--- src/rtl/uart_send.sv ---
// rtl/uart_send.sv - UART transmitter with a one-word holding buffer
//
// Serialises DATA_WIDTH-bit words onto uart_tx as: start bit (0), data LSB
// first, then STOP_BITS stop bits (1). A holding buffer accepts the next word
// while the current frame is on the line, so back-to-back frames have no gap.
//
// Parameters:
//   SYS_CLK_FREQ  clock frequency in Hz
//   BPS           baud rate
//   DATA_WIDTH    data bits per frame, 5..9
//   STOP_BITS     1 or 2 (other values unsupported)
//   CNT_CLK_MAX   last value of the per-bit cycle counter, 1..65535
//
// Ports:
//   sys_clk        in   clock
//   rst            in   synchronous active-high reset
//   uart_tx_valid  in   a word is offered on uart_tx_data
//   uart_tx_data   in   word to send
//   uart_tx_ready  out  holding buffer empty, a word can be accepted
//   uart_tx        out  registered serial line, idles high
//   uart_tx_busy   out  frame on the line or buffer occupied

`ifndef SYS_CLK_FREQ
`define SYS_CLK_FREQ 50_000_000
`endif
`ifndef UART_BPS
`define UART_BPS 115_200
`endif
`ifndef UART_DATA_WIDTH
`define UART_DATA_WIDTH 8
`endif

module uart_send #(
  parameter int SYS_CLK_FREQ = `SYS_CLK_FREQ,
  parameter int BPS          = `UART_BPS,
  parameter int DATA_WIDTH   = `UART_DATA_WIDTH,
  parameter int STOP_BITS    = 1,
  parameter int CNT_CLK_MAX  = SYS_CLK_FREQ / BPS - 1
) (
  input  logic                  sys_clk,
  input  logic                  rst,
  input  logic                  uart_tx_valid,
  input  logic [DATA_WIDTH-1:0] uart_tx_data,
  output logic                  uart_tx_ready,
  output logic                  uart_tx,
  output logic                  uart_tx_busy
);

  typedef enum logic [1:0] {
    IDLE  = 2'd0,
    START = 2'd1,
    DATA  = 2'd2,
    STOP  = 2'd3
  } state_t;

  localparam logic [15:0] CNT_MAX   = 16'(CNT_CLK_MAX);
  localparam logic [3:0]  LAST_BIT  = 4'(DATA_WIDTH - 1);
  localparam logic        LAST_STOP = 1'(STOP_BITS - 1);

  state_t                state;
  state_t                next_state;
  logic [15:0]           cnt_clk;
  logic [3:0]            bit_idx;
  logic                  stop_cnt;
  logic [DATA_WIDTH-1:0] shift;
  logic [DATA_WIDTH-1:0] buf_data;
  logic                  buf_full;
  logic                  tx_next;

  logic                  bit_end;
  logic                  last_data;
  logic                  last_stop;
  logic                  frame_end;
  logic                  load;
  logic [15:0]           shift_ext;

  // cnt_clk sits at 0 in IDLE and CNT_MAX >= 1, so bit_end never fires there.
  assign bit_end   = (state != IDLE) && (cnt_clk == CNT_MAX);
  assign last_data = (bit_idx == LAST_BIT);
  assign last_stop = (stop_cnt == LAST_STOP);
  assign frame_end = (state == STOP) && bit_end && last_stop;

  // The shifter takes the buffered word either from IDLE or straight out of
  // the final stop bit, which is what removes the idle gap between frames.
  assign load = buf_full && ((state == IDLE) || frame_end);

  // Zero-extended copy so the 4-bit bit_idx indexes it without width games.
  assign shift_ext = {{(16 - DATA_WIDTH){1'b0}}, shift};

  assign uart_tx_ready = ~buf_full;
  assign uart_tx_busy  = (state != IDLE) | buf_full;

  // State register
  always_ff @(posedge sys_clk) begin
    if (rst) begin
      state <= IDLE;
    end else begin
      state <= next_state;
    end
  end

  // Next-state logic
  always_comb begin
    next_state = state;
    case (state)
      IDLE: begin
        if (buf_full) begin
          next_state = START;
        end
      end
      START: begin
        if (bit_end) begin
          next_state = DATA;
        end
      end
      DATA: begin
        if (bit_end && last_data) begin
          next_state = STOP;
        end
      end
      STOP: begin
        if (frame_end) begin
          next_state = buf_full ? START : IDLE;
        end
      end
      default: next_state = IDLE;
    endcase
  end

  // Line level for the bit currently being timed; registered into uart_tx so
  // the line lags the state by one cycle uniformly across every bit.
  always_comb begin
    tx_next = 1'b1;
    case (state)
      START:   tx_next = 1'b0;
      DATA:    tx_next = shift_ext[bit_idx];
      default: tx_next = 1'b1;
    endcase
  end

  // Datapath: holding buffer, shifter, bit timing and the line register
  always_ff @(posedge sys_clk) begin
    if (rst) begin
      cnt_clk  <= 16'd0;
      bit_idx  <= 4'd0;
      stop_cnt <= 1'b0;
      shift    <= '0;
      buf_data <= '0;
      buf_full <= 1'b0;
      uart_tx  <= 1'b1;
    end else begin
      uart_tx <= tx_next;

      // Capture and drain are exclusive: capture needs an empty buffer,
      // drain needs a full one.
      if (uart_tx_valid && !buf_full) begin
        buf_data <= uart_tx_data;
        buf_full <= 1'b1;
      end else if (load) begin
        buf_full <= 1'b0;
      end

      if (load) begin
        shift <= buf_data;
      end

      if (state == IDLE || bit_end) begin
        cnt_clk <= 16'd0;
      end else begin
        cnt_clk <= cnt_clk + 16'd1;
      end

      if (bit_end) begin
        case (state)
          START: begin
            bit_idx  <= 4'd0;
            stop_cnt <= 1'b0;
          end
          DATA: begin
            bit_idx <= bit_idx + 4'd1;
          end
          STOP: begin
            stop_cnt <= last_stop ? 1'b0 : stop_cnt + 1'b1;
          end
          default: begin
            bit_idx <= bit_idx;
          end
        endcase
      end
    end
  end

endmodule

--- config.mk ---
export PLATFORM = asap7
export DESIGN_NAME = uart_send
export DESIGN_NICKNAME = d
export VERILOG_FILES = /design/src/rtl/uart_send.sv
export SDC_FILE = /design/constraint.sdc
export NUM_CORES = 1
export LEC_CHECK = 0
export BUFFER_PORTS_ARGS = -buffer_cell BUFx4_ASAP7_75t_R
export CAP_MARGIN = 15
export CORE_MARGIN = 2
export CORE_UTILIZATION = 45
export CORNER = BC
export DETAILED_ROUTE_END_ITERATION = 8
export PLACE_DENSITY_LB_ADDON = 0.3
export SLEW_MARGIN = 20
export SYNTH_ARGS = -nofsm -noshare
export SYNTH_HDL_FRONTEND = slang
export SYNTH_SLANG_ARGS = --single-unit
--- constraint.sdc ---
# times in ps, capacitances in fF
create_clock -name sys_clk -period 550 [get_ports sys_clk]
set_input_delay 110 -clock sys_clk [delete_from_list [all_inputs] [get_ports sys_clk]]
set_output_delay 110 -clock sys_clk [all_outputs]
set_load 2 [all_outputs]
# [Word-level counts from Yosys, hierarchy flattened]
# Index checks and enable logic that the tools add are counted.
[word_totals] reg_bits=41 wordCells=56
[op_classes] n_addsub=3 n_lt_le_gt_ge=1 n_eq_ne=9 n_mux=14 n_bitwise=3 reduce_logical=18
[op_table] cell="adder 16 x 1 -> 16 bit, second input constant" count=1
[op_table] cell="equality test 16 x 9 -> 1 bit, second input constant" count=1
[op_table] cell="2-to-1 mux 2 bit" count=4
[op_table] cell="!= test 2 bit, second input constant" count=4
[op_table] cell="case mux 2 bit (4 select lines)" count=1
[op_table] cell="case mux 4 bit (2 select lines)" count=1
[op_table] cell="nonzero test 2 bit" count=4
[op_table] cell="logical AND 1 bit" count=6
[op_table] cell="< comparator 4 x 5 -> 1 bit, second input constant" count=1
[op_table] cell="2-to-1 mux 1 bit" count=5
[op_table] cell="adder 4 x 1 -> 4 bit, second input constant" count=1
[op_table] cell="binary-select mux 1 bit (select 4 bit)" count=1
[op_table] cell="equality test 2 bit, second input constant" count=2
[op_table] cell="equality test 4 x 3 -> 1 bit, second input constant" count=1
[op_table] cell="case mux 1 bit (2 select lines)" count=2
[op_table] cell="AND reduction 2 bit" count=2
[op_table] cell="AND reduction 4 bit" count=1
[op_table] cell="equality test 2 x 1 -> 1 bit, second input constant" count=1
[op_table] cell="logical NOT 2 bit" count=1
[op_table] cell="logical OR 1 bit" count=2
[op_table] cell="inverter 1 bit" count=2
[op_table] cell="OR reduction 2 bit" count=1
[op_table] cell="adder 1 bit, second input constant" count=1
[op_table] cell="logical NOT 1 bit" count=1
[op_table] cell="bitwise OR 1 bit" count=1

# [Logic depth before layout (Yosys ltp)]
# Gate-level depths: netlist of the first run.
[depth] ltp_word=8 ltp_mapped=6 ltp_nobuf=4

# [Least setup slack after synthesis of the first run]
# Ideal clock, no wire load.
[synth_path] path_type="register -> output" from="register state[0]" to="output port uart_tx_busy" arrival_time_ps=121.7 setup_slack_ps=318.3 path_stages_with_launch=5 n_path_buf=2 path_cell_list="DFFHQNx1 > BUFx2 > BUFx2 > AND3x1 > INVx1"
[synth_between] elab_chain_len=2
[synth_lines] item="from (decl)" line_no="60" text="state_t state;"
[synth_lines] item="from (signal assigned)" line_no="98" text="state <= next_state;"
[synth_lines] item="nonzero test 2 bit" line_no="91" text="assign uart_tx_busy = (state != IDLE) | buf_full;"
[synth_lines] item="bitwise OR 1 bit" line_no="91"
[synth_lines] item="to (decl)" line_no="46" text="output logic uart_tx_busy"
# Every way passes these cells.

# [Final worst setup path of the first run]
[layout_path] from="register cnt_clk[2]" to="register cnt_clk[13]"
[layout_between] elab_chain_len=4
[layout_lines] item="from (decl)" line_no="62" text="logic [15:0] cnt_clk;"
[layout_lines] item="from (signal assigned)" line_no="170" text="cnt_clk <= cnt_clk + 16'd1;"
[layout_lines] item="parallel branches: the longest is 4 deep, another holds adder 16 x 1 -> 16 bit"
# Several ways; the timed one is not identified.
# A chain may end at the register's enable or synchronous reset.

==> results of run 1 <==
[power groups by stage]
stage | Sequential, mW | Clock [mW] | Combinational [mW]
6_report | 0.124 | 0.0607 | 0.0353
2_1_floorplan | 0.125 | 0 | 0.0336
4_1_cts | 0.124 | 0.0607 | 0.0355
3_3_place_gp | 0.128 | 0 | 0.0355
5_1_grt | 0.124 | 0.0649 | 0.0371
3_5_place_dp | 0.128 | 0 | 0.0354
[worst register-to-register path, stage delays in order (launching register included)]
cell and delay, ps:
DFFHQNx1 50, AND4x1 25, AND3x1 76, AOI221x1 98, OA211x2 64
[per-layer routing]
metal / routed length (µm) / track usage [%] / part of all wire (%)
M5: 14 / 1.475 / 2.7
M2: 222 / 9.958 / 43
M7: 0 / 0 / 0
M6: 0 / 0 / 0
M4: 32 / 1.491 / 6.3
M3: 241 / 7.596 / 47
[kinds of logic (layout without fill, tap and decap cells)]
kind of cell | count (synthesis) | in the layout | share of synthesized area (%)
compound gates | 44 | 44 | 17.11
flops | 40 | 40 | 36.70
simple gates | 117 | 117 | 35.37
buf+inv | 48 | 48 | 8.807
xor+xnor | 4 | 4 | 2.018
[registers in the layout (all words and copies together) (netlist names)]
register and cells:
state 2, cnt_clk 16, uart_tx 1, buf_full 1
bit_idx 4, shift 8, buf_data 8
[Yosys cell counts]
master     n  area share [%]
NAND2x1   15             4.1
OA211x2   12             4.4
NAND3x1    1            0.50
AO21x1     4             1.1
AO32x1     1            0.37
BUFx3      6             1.7
AOI211x1   1            0.55
BUFx2     15             3.4
INVx1     27             3.7
XOR2x2     4             2.0
NOR2x2     1            0.46
AND5x1     9             3.3
AOI221x1   1            0.64
OR2x2      4             1.1
NOR2x1     8             2.2
AO222x2    1            0.55
OA31x2     1            0.69
DFFHQNx1  40              37
AOI21x1    9             3.3
OR5x1      1            0.37
OR3x1     15             4.1
AND2x2    14             3.9
AND3x1    22             6.1
OR4x1     12             3.9
AO221x1    5             2.3
AND4x1    14             4.5
OA21x2     2            0.64
OAI21x1    7             2.6
AND5x2     1            0.92
[metrics by stage]
stage,worst slack (ps),utilization (%)
after global routing,224.2,50.35
after floorplan,318.3,-
after detailed placement,233.5,49.35
after global placement,238.6,49.35
after CTS,239.6,50.35
final,238.1,50.35
[path summary, 6_finish.rpt]
path / start / endpoint / slack [ps] / depth (start not counted)
max: cnt_clk[2] / cnt_clk[13] / 238 / 4
max reg2reg: cnt_clk[2] / cnt_clk[13] / 238 / 4
min: cnt_clk[11] / cnt_clk[11] / 49 / 2
min reg2reg: cnt_clk[11] / cnt_clk[11] / 49 / 2
[final cells by class]
type	instances	area, µm²
flip-flops and latches	40	11.66
multi-input cells	165	17.32
repair buffers	13	1.327
fillers	364	33.45
clock inverters	1	0.07290
clock buffers	7	0.5978
well taps	60	1.750
inverters	27	1.181
==> out/qor.txt, run 1 <==
CTS tree -> built
GPL Wtd Cong -> 0.5454
Setup Fix Bufs, Post-CTS -> 0
Global-route usage over all layers -> 4.192%
Number of buffers created by CTS -> 5
Final worst-path cycle share -> 56.72%
Status -> finished, final reports clean
CP Buf/Inv Count -> 0
Type of the worst min-delay path -> flip-flop to flip-flop
Syn Inst Count -> 253
Share of cells above drive strength 1 -> 24.11%
Largest net degree at the start of global routing -> 44
Clock Sinks -> 40
Post-route DRC -> 0
Core ar. -> 67.36 µm²
Total of max-cap violations -> 0
VDD IR max -> 1803 µV
Final Hold Fails -> 0
RSZ-0062 raised after global routing -> no
Root Buffer -> BUFx2
Post-layout power -> 0.2199 mW
Die X -> 12.40 µm
Kind of critical path -> flip-flop to flip-flop
Post-DP HPWL -> 337.4 µm
Cell-internal power -> 0.1555 mW
Fin cells -> 313
Nets -> 263
CP Launch Type -> flip-flop
Worst EP required -> 591 ps
WL per Instance -> 1.633 µm
PortBufs -> 13
Commonest non-fill, non-tap cells in the layout -> DFFHQNx1, INVx1, AND3x1
Clock power share -> 27.6%
Post-synthesis sequential area ratio -> 36.70%
Post-DRT Antenna Nets -> 0
Commonest non-fill, non-tap cell in the layout -> DFFHQNx1
Gate power share -> 16.1%
Ys Warns -> 1
Sw Pwr -> 0.06443 mW
Library cells used by synthesis -> 29
Crit Path Max Fanout -> 22
CTS Buffer Depth -> 2
Area delta synth->final -> 6.699%
CTS Hold Bufs -> 0
Iter 0 DRT Violations -> 86
Reg clk slew, reported paths -> 28 ps
Ports -> 14
Family with the most delay on the worst path -> compound AO/OA/AOI/OAI gates
Total inserted antenna cells -> 0
Vias per cell -> 6.952
Post-synthesis net count -> 264
CP Data Arrival Time -> 353 ps
F_max -> 3206 MHz
Max Slew Vio Count -> 0
Clock skew -> 3.101 ps
Worst hold slack -> 48.68 ps
Post-CTS sizing -> 0
Fin Setup TNS -> 0 ps
Grt ovf -> 0
H-tree Lvls -> 2
Max stage delay on crit path -> 96 ps
Sw Ratio -> 29.30%
Pin slew with the least headroom to its limit -> 188.0 ps
Max stage delay cell, worst path -> AOI221x1
Final instance area -> 33.91 µm²
DR vias -> 2176
Clk Latency, worst-skew pair -> 40 ps
Placed inst area -> 33.24 µm²
Element type at the critical path end -> flip-flop
Full die area -> 153.9 µm²
Synth Cell Area -> 31.78 µm²
Row cnt -> 30
Starting Density -> 47.19%
Critical Path, Cell by Cell -> AND4x1 -> AND3x1 -> AOI221x1 -> OA211x2
Vias in the first global route -> 1908
LEAKAGE -> 20.42 nW
Headroom to the max-slew limit -> 41.24%
Seq pwr share -> 56.3%
Endpoints failing setup -> 0
Global-route wire length before repair -> 868 µm
1st-pass router iterations -> 3
Die height -> 12.40 µm
Register bit total from synthesis -> 40
Mapped Avg Cell Area -> 0.1256 µm²
Minimum clock period -> 311.9 ps
Routed WL -> 511 µm
Total placed cells including tap cells -> 305
Pwr dens -> 6484 nW/µm²
Power figures use the tool's default switching activity.
==> run 2, diff against run 1 <==
--- a/config.mk
+++ b/config.mk
@@ -5,6 +5,7 @@
 export SDC_FILE = /design/constraint.sdc
 export NUM_CORES = 1
 export LEC_CHECK = 0
+export ABC_AREA = 1
 export BUFFER_PORTS_ARGS = -buffer_cell BUFx4_ASAP7_75t_R
 export CAP_MARGIN = 15
 export CORE_MARGIN = 2
==> constraint.sdc (replaced) <==
# times in ps, capacitances in fF
create_clock -name sys_clk -period 300 [get_ports sys_clk]
set_input_delay 60 -clock sys_clk [delete_from_list [all_inputs] [get_ports sys_clk]]
set_output_delay 60 -clock sys_clk [all_outputs]
set_load 2 [all_outputs]
==> out/qor.txt, run 2 <==
Status -> finished, final reports clean
R2r worst-path depth -> 8 (+4)
Area delta synth->final -> 9.717%
Global-route wire length before repair -> 821 µm (-5.4%)
Commonest non-fill, non-tap cells in the layout -> NAND2x1, INVx1, DFFHQNx1
Pre-CTS WS -> 93.90 ps (-139.6 ps)
Share of cells above drive strength 1 -> 24.56% (+0.45 points)
Endpoints failing setup -> 0 (unchanged)
Post-CTS sizing -> 0 (unchanged)
Total inserted antenna cells -> 0 (unchanged)
Grt ovf -> 0 (unchanged)
LEAKAGE -> 23.01 nW (+13%)
Worst EP required -> 240 ps (-351 ps)
Setup ws final -> 85.76 ps (-152.3 ps)
Area contributors post-synth -> DFFHQNx1, NAND2x1, AOI21x1
Crit path launch -> state[0]
Post-synth top cells -> NAND2x1, INVx1, DFFHQNx1, AOI21x1, NOR2x1
Commonest non-fill, non-tap cell in the layout -> NAND2x1
Die height -> 12.78 µm (+3.0%)
Syn Inst Count -> 273 (+7.9%)
Element type at the critical path end -> output pin
Final worst-path cycle share -> 71.41%
Post-DP HPWL -> 372.3 µm (+10%)
WL per Instance -> 1.357 µm (-17%)
Type of the worst min-delay path -> input port to flip-flop
Largest reg by FF count -> cnt_clk
Post-synthesis net count -> 284 (+7.6%)
Reg2reg start -> cnt_clk[0]
CP Data Arrival Time -> 154 ps (-199 ps)
Ys Warns -> 1 (unchanged)
M4 wire length -> 29 µm (-9.4%)
CTS Hold Bufs -> 0 (unchanged)
Crit Path Max Fanout -> 8 (-64%)
Pwr dens -> 15620 nW/µm² (+140%)
DR WL M3 -> 207 µm (-14%)
Final core occ -> 52.25% (+1.9 points)
Uppermost routed layer -> M5
Post-synthesis sequential area ratio -> 33.66% (-3.0 points)
Row cnt -> 31 (+3.3%)
Root Buffer -> BUFx2
Number of buffers created by CTS -> 5 (unchanged)
CP Launch Type -> flip-flop
Full die area -> 163.2 µm² (+6.1%)
Reg clk slew, reported paths -> 28 ps (about the same)
Clock Sinks -> 40 (unchanged)
Post-DRT Antenna Nets -> 0 (unchanged)
Worst hold slack -> 42.47 ps (-6.201 ps)
R2R Path End -> cnt_clk[10]
Pin slew with the least headroom to its limit -> 108.3 ps (-79.69 ps)
Post-route DRC -> 0 (unchanged)
Critical Path, Cell by Cell -> AND3x1 -> INVx1 -> BUFx4
RSZ-0062 raised after global routing -> no
Max reg flops -> 16 (unchanged)
Post-synth ARST share -> 0% (unchanged)
Die X -> 12.78 µm (+3.0%)
Max stage delay cell, worst path -> DFFHQNx1
R2R Setup Slk -> 89 ps (-149 ps)
Routed WL -> 471 µm (-7.8%)
Largest regs -> cnt_clk x16, buf_data x8, shift x8
Vias per cell -> 5.844 (-16%)
CTS Buffer Depth -> 2 (unchanged)
Global-route usage over all layers -> 3.742% (-0.45 points)
Max Slew Vio Count -> 0 (unchanged)
DR vias -> 2028 (-6.8%)
Setup Fix Bufs, Post-CTS -> 0 (unchanged)
PortBufs -> 13 (unchanged)
Max stage delay on crit path -> 60 ps (-37 ps)
Register bit total from synthesis -> 40 (unchanged)
Minimum clock period -> 214.2 ps
Ports -> 14 (unchanged)
Fin Setup TNS -> 0 ps (unchanged)
F_max -> 4668 MHz
CTS tree -> built
Most common cell in the netlist -> NAND2x1
Core ar. -> 72.77 µm² (+8.0%)
Vias in the first global route -> 1902 (-0.31%)
Clock skew -> 3.401 ps (+0.3004 ps)
Clk Latency, worst-skew pair -> 40 ps (about the same)
Kind of critical path -> flip-flop to output pin
Library cells used by synthesis -> 25 (-14%)
Largest net degree at the start of global routing -> 18 (-59%)
Total of max-cap violations -> 0 (unchanged)
H-tree Lvls -> 2 (unchanged)
Mapped Avg Cell Area -> 0.1269 µm² (+1.1%)
Area share of the largest cell type after synthesis -> 33.66% (-3.0 points)
GPL Wtd Cong -> 0.5556 (+1.9%)
VDD IR max -> 3224 µV (+79%)
Main synth FF type -> DFFHQNx1
Synth Cell Area -> 34.66 µm² (+9.0%)
Iter 0 DRT Violations -> 38 (-56%)
WL M2 -> 216 µm (-2.7%)
Headroom to the max-slew limit -> 66.14% (+25 points)
Cell taking the most area after synthesis -> DFFHQNx1
Starting Density -> 47.63% (+0.44 points)
Nets -> 296 (+13%)
Final Hold Fails -> 0 (unchanged)
1st-pass router iterations -> 2 (-1)
Worst setup path endpoint -> uart_tx_busy
run 2: changes by cell type after synthesis, moves of 14 or more:
cell,change
AND4x1,-14
AND3x1,-16
NAND2x1,+29
OR3x1,-14
INVx1,+15
run 2: cell families after synthesis:
group / share of synthesized area, %
flip-flops: 33.66
XOR/XNOR: 1.851
buffers and inverters: 8.540
AO/OA/AOI/OAI: 19.81
AND/OR/NAND/NOR: 36.14
run 2: worst min path at each step:
stage | start | endpoint | slack, ps | cells past startpoint
2_1_floorplan | shift[2] | shift[2] | 42 | 3
3_3_place_gp | shift[7] | shift[7] | 43 | 3
3_5_place_dp | shift[0] | shift[0] | 43 | 3
4_1_cts | uart_tx_data[2] | buf_data[2] | 42 | 2
5_1_grt | uart_tx_data[6] | buf_data[6] | 40 | 2
6_report | uart_tx_data[3] | buf_data[3] | 42 | 2
run 2: metrics by stage:
step / total power, mW / instances / area, µm²
after floorplan: 0.4266 / 273 / 34.66
after global placement: 0.4452 / 340 / 36.99
after detailed placement: 0.4459 / 340 / 36.99
after CTS: 0.5977 / 347 / 38.02
after global routing: 0.6141 / 347 / 38.02
final: 0.5939 / 347 / 38.02
run 2: cell type report:
type	instances	area [µm²]
sequential	40	11.66
multi-input combinational	179	20.03
fill	385	34.74
timing repair buffer	13	1.327
clock buffer	7	1.035
inverter	46	2.158
tap	62	1.808
run 2: worst max-delay path: cells and delay by family (launching register included):
kind	cells	cell delay (ps)
flip-flops	1	60
buffers and inverters	2	26
AND/OR/NAND/NOR	1	28
run 2: per-layer routing:
layer	GRT usage [%]	vias up
M1	-	888
M7	0	-
M4	1.425	14
M6	0	0
M5	1.682	0
M3	6.724	47
M2	8.526	1079
run 2: power breakdown:
group	internal, mW	switching [mW]
Sequential	0.229	0.0189
Clock	0.0894	0.0685
Combinational	0.0663	0.122
Total	0.384	0.210
==> run 3, diff against run 2 <==
==> constraint.sdc (replaced) <==
# times in ps, capacitances in fF
create_clock -name sys_clk -period 170 [get_ports sys_clk]
set_input_delay 34 -clock sys_clk [delete_from_list [all_inputs] [get_ports sys_clk]]
set_output_delay 34 -clock sys_clk [all_outputs]
set_load 2 [all_outputs]
==> out/qor.txt, run 3 (same netlist as run 2, synthesis figures left out) <==
F_max -> 5860 MHz
Core ar. -> 72.77 µm² (unchanged)
Final Hold Fails -> 0 (unchanged)
Headroom to the max-slew limit -> 84.79% (+19 points)
CP Launch Type -> flip-flop
Final worst-path cycle share -> 100.4%
Post-route DRC -> 0 (unchanged)
Starting Density -> 47.63% (unchanged)
Vias per cell -> 5.612 (-4.0%)
R2R Setup Slk -> -0.4 ps (-89 ps)
Final instance area -> 42.44 µm² (+12%)
Clk Latency, worst-skew pair -> 40 ps (about the same)
Minimum clock period -> 170.7 ps
CP Buf/Inv Count -> 3 (+1)
Post-DRT Antenna Nets -> 0 (unchanged)
Failing checks -> setup timing
Area delta synth->final -> 22.46%
Total inserted antenna cells -> 0 (unchanged)
Ports -> 14 (unchanged)
Crit path launch -> state[0]
Commonest non-fill, non-tap cell in the layout -> NAND2x1
Global-route wire length before repair -> 938 µm (+14%)
1st-pass router iterations -> 3 (+1)
Largest reg by FF count -> cnt_clk
Max Slew Vio Count -> 0 (unchanged)
Row cnt -> 31 (unchanged)
Largest net degree at the start of global routing -> 18 (unchanged)
WL per Instance -> 1.340 µm (-1.3%)
Routed WL -> 532 µm (+13%)
RSZ-0062 raised after global routing -> yes
Kind of critical path -> flip-flop to output pin
Reg2reg start -> cnt_clk[0]
R2R Path End -> shift[7]
Total of max-cap violations -> 0 (unchanged)
Post-DP HPWL -> 415.8 µm (+12%)
Family with the most delay on the worst path -> flip-flops
Endpoints failing setup -> 2 (+2)
Die X -> 12.78 µm (unchanged)
Worst hold slack -> 16.18 ps (-26.30 ps)
Die height -> 12.78 µm (unchanged)
Commonest non-fill, non-tap cells in the layout -> NAND2x1, BUFx3, INVx1
Cell depth of the worst setup path -> 4 (+1)
CTS Buffer Depth -> 2 (unchanged)
CP Data Arrival Time -> 137 ps (-18 ps)
Nets -> 345 (+17%)
CTS tree -> built
Global-route usage over all layers -> 4.213% (+0.47 points)
Share of cells above drive strength 1 -> 37.61% (+13 points)
PortBufs -> 13 (unchanged)
H-tree Lvls -> 2 (unchanged)
Vias in the first global route -> 2192 (+15%)
Post-layout power -> 1.069 mW (+80%)
Setup ws final -> -0.6598 ps (-86.42 ps)
Iter 0 DRT Violations -> 40 (+5.3%)
Placed inst area -> 40.50 µm² (+9.5%)
Max stage delay cell, worst path -> DFFHQNx1
Full die area -> 163.2 µm² (unchanged)
Worst EP required -> 136 ps (-104 ps)
Critical Path, Cell by Cell -> BUFx3 -> AND3x4 -> INVx2 -> BUFx6f
Root Buffer -> BUFx2
Clock skew -> 3.750 ps (+0.3488 ps)
Max reg flops -> 16 (unchanged)
Pwr dens -> 25190 nW/µm² (+61%)
Max stage delay on crit path -> 43 ps (-16 ps)
Worst setup path endpoint -> uart_tx_busy
LEAKAGE -> 29.60 nW (+29%)
Element type at the critical path end -> output pin
DR vias -> 2228 (+9.9%)
Status -> finished with violations
R2r worst-path depth -> 9 (+1)
Type of the worst min-delay path -> input port to flip-flop
VDD IR max -> 7711 µV (+140%)
Reg clk slew, reported paths -> 31 ps (+2 ps)
GPL Wtd Cong -> 0.5670 (+2.1%)
Grt ovf -> 0 (unchanged)
Largest regs -> cnt_clk x16, buf_data x8, shift x8
Number of buffers created by CTS -> 5 (unchanged)
Clock Sinks -> 40 (unchanged)
Pin slew with the least headroom to its limit -> 48.68 ps (-59.67 ps)
CTS Hold Bufs -> 0 (unchanged)
Crit Path Max Fanout -> 2 (-6)
run 3: cell types whose count changed in the layout (fill, tap and decap cells not counted), sizes merged:
cell  change
BUF      +47
INV       +3
run 3: how the worst min path moves through the flow:
stage / start / endpoint / slack (ps) / cells past startpoint
final: uart_tx_data[0] / buf_data[0] / 16 / 2
after global placement: shift[7] / shift[7] / 43 / 3
after floorplan: shift[2] / shift[2] / 42 / 3
after CTS: uart_tx_data[0] / buf_data[0] / 15 / 2
after detailed placement: shift[0] / shift[0] / 43 / 3
after global routing: uart_tx_data[6] / buf_data[6] / 14 / 2
run 3: cell type report:
class / instances / area (µm²)
fillers: 397 / 30.33
multi-input cells: 179 / 20.15
flip-flops and latches: 40 / 11.72
repair buffers: 62 / 6.007
inverters: 46 / 2.172
well taps: 62 / 1.808
clock buffers: 5 / 0.3645
clock inverters: 3 / 0.2187
run 3: through the flow:
step	utilization (%)	setup slack [ps]	cells	setup TNS [ps]
final	58.33	-0.6598	397	-1.083
after global routing	58.33	-6.705	397	-104.5
after CTS	57.76	-1.373	393	-1.373
after floorplan	-	-4.347	273	-38.18
after detailed placement	55.66	-1.234	378	-6.126
after global placement	55.66	0.5506	378	0
run 3: power breakdown:
group | leakage [nW] | internal (mW) | switching [mW]
combinational | 22.5 | 0.208 | 0.254
clock | 0.364 | 0.0502 | 0.129
sequential | 6.69 | 0.406 | 0.0221
total | 29.6 | 0.664 | 0.405
run 3: worst reg2reg max path, stage by stage, from the launching register on:
cell,delay [ps]
DFFHQNx2,55
INVx2,9
NAND2x1,7
NOR2x1,9
NAND2x1,12
BUFx3,16
OAI21x1,10
BUFx6f,18
NAND3x1,14
AOI21x1,10
run 3: timing repair:
item / CTS / global route
endpoints found under the setup margin: 10 / 28
setup buffers: 7 / 4
endpoints found under the hold margin: 0 / 0
pin swaps: 1 / 10
gates resized for setup: 7 / 2
run 3: metal layers:
metal | track usage, % | up-vias | routed length (µm) | share of wire [%]
M7 | 0 | - | 0 | 0
M6 | 0 | 0 | 0 | 0
M5 | 1.460 | 0 | 13 | 2.4
M4 | 1.425 | 6 | 39 | 7.3
M3 | 8.161 | 63 | 251 | 47
M2 | 9.447 | 1172 | 227 | 43
M1 | - | 987 | - | -
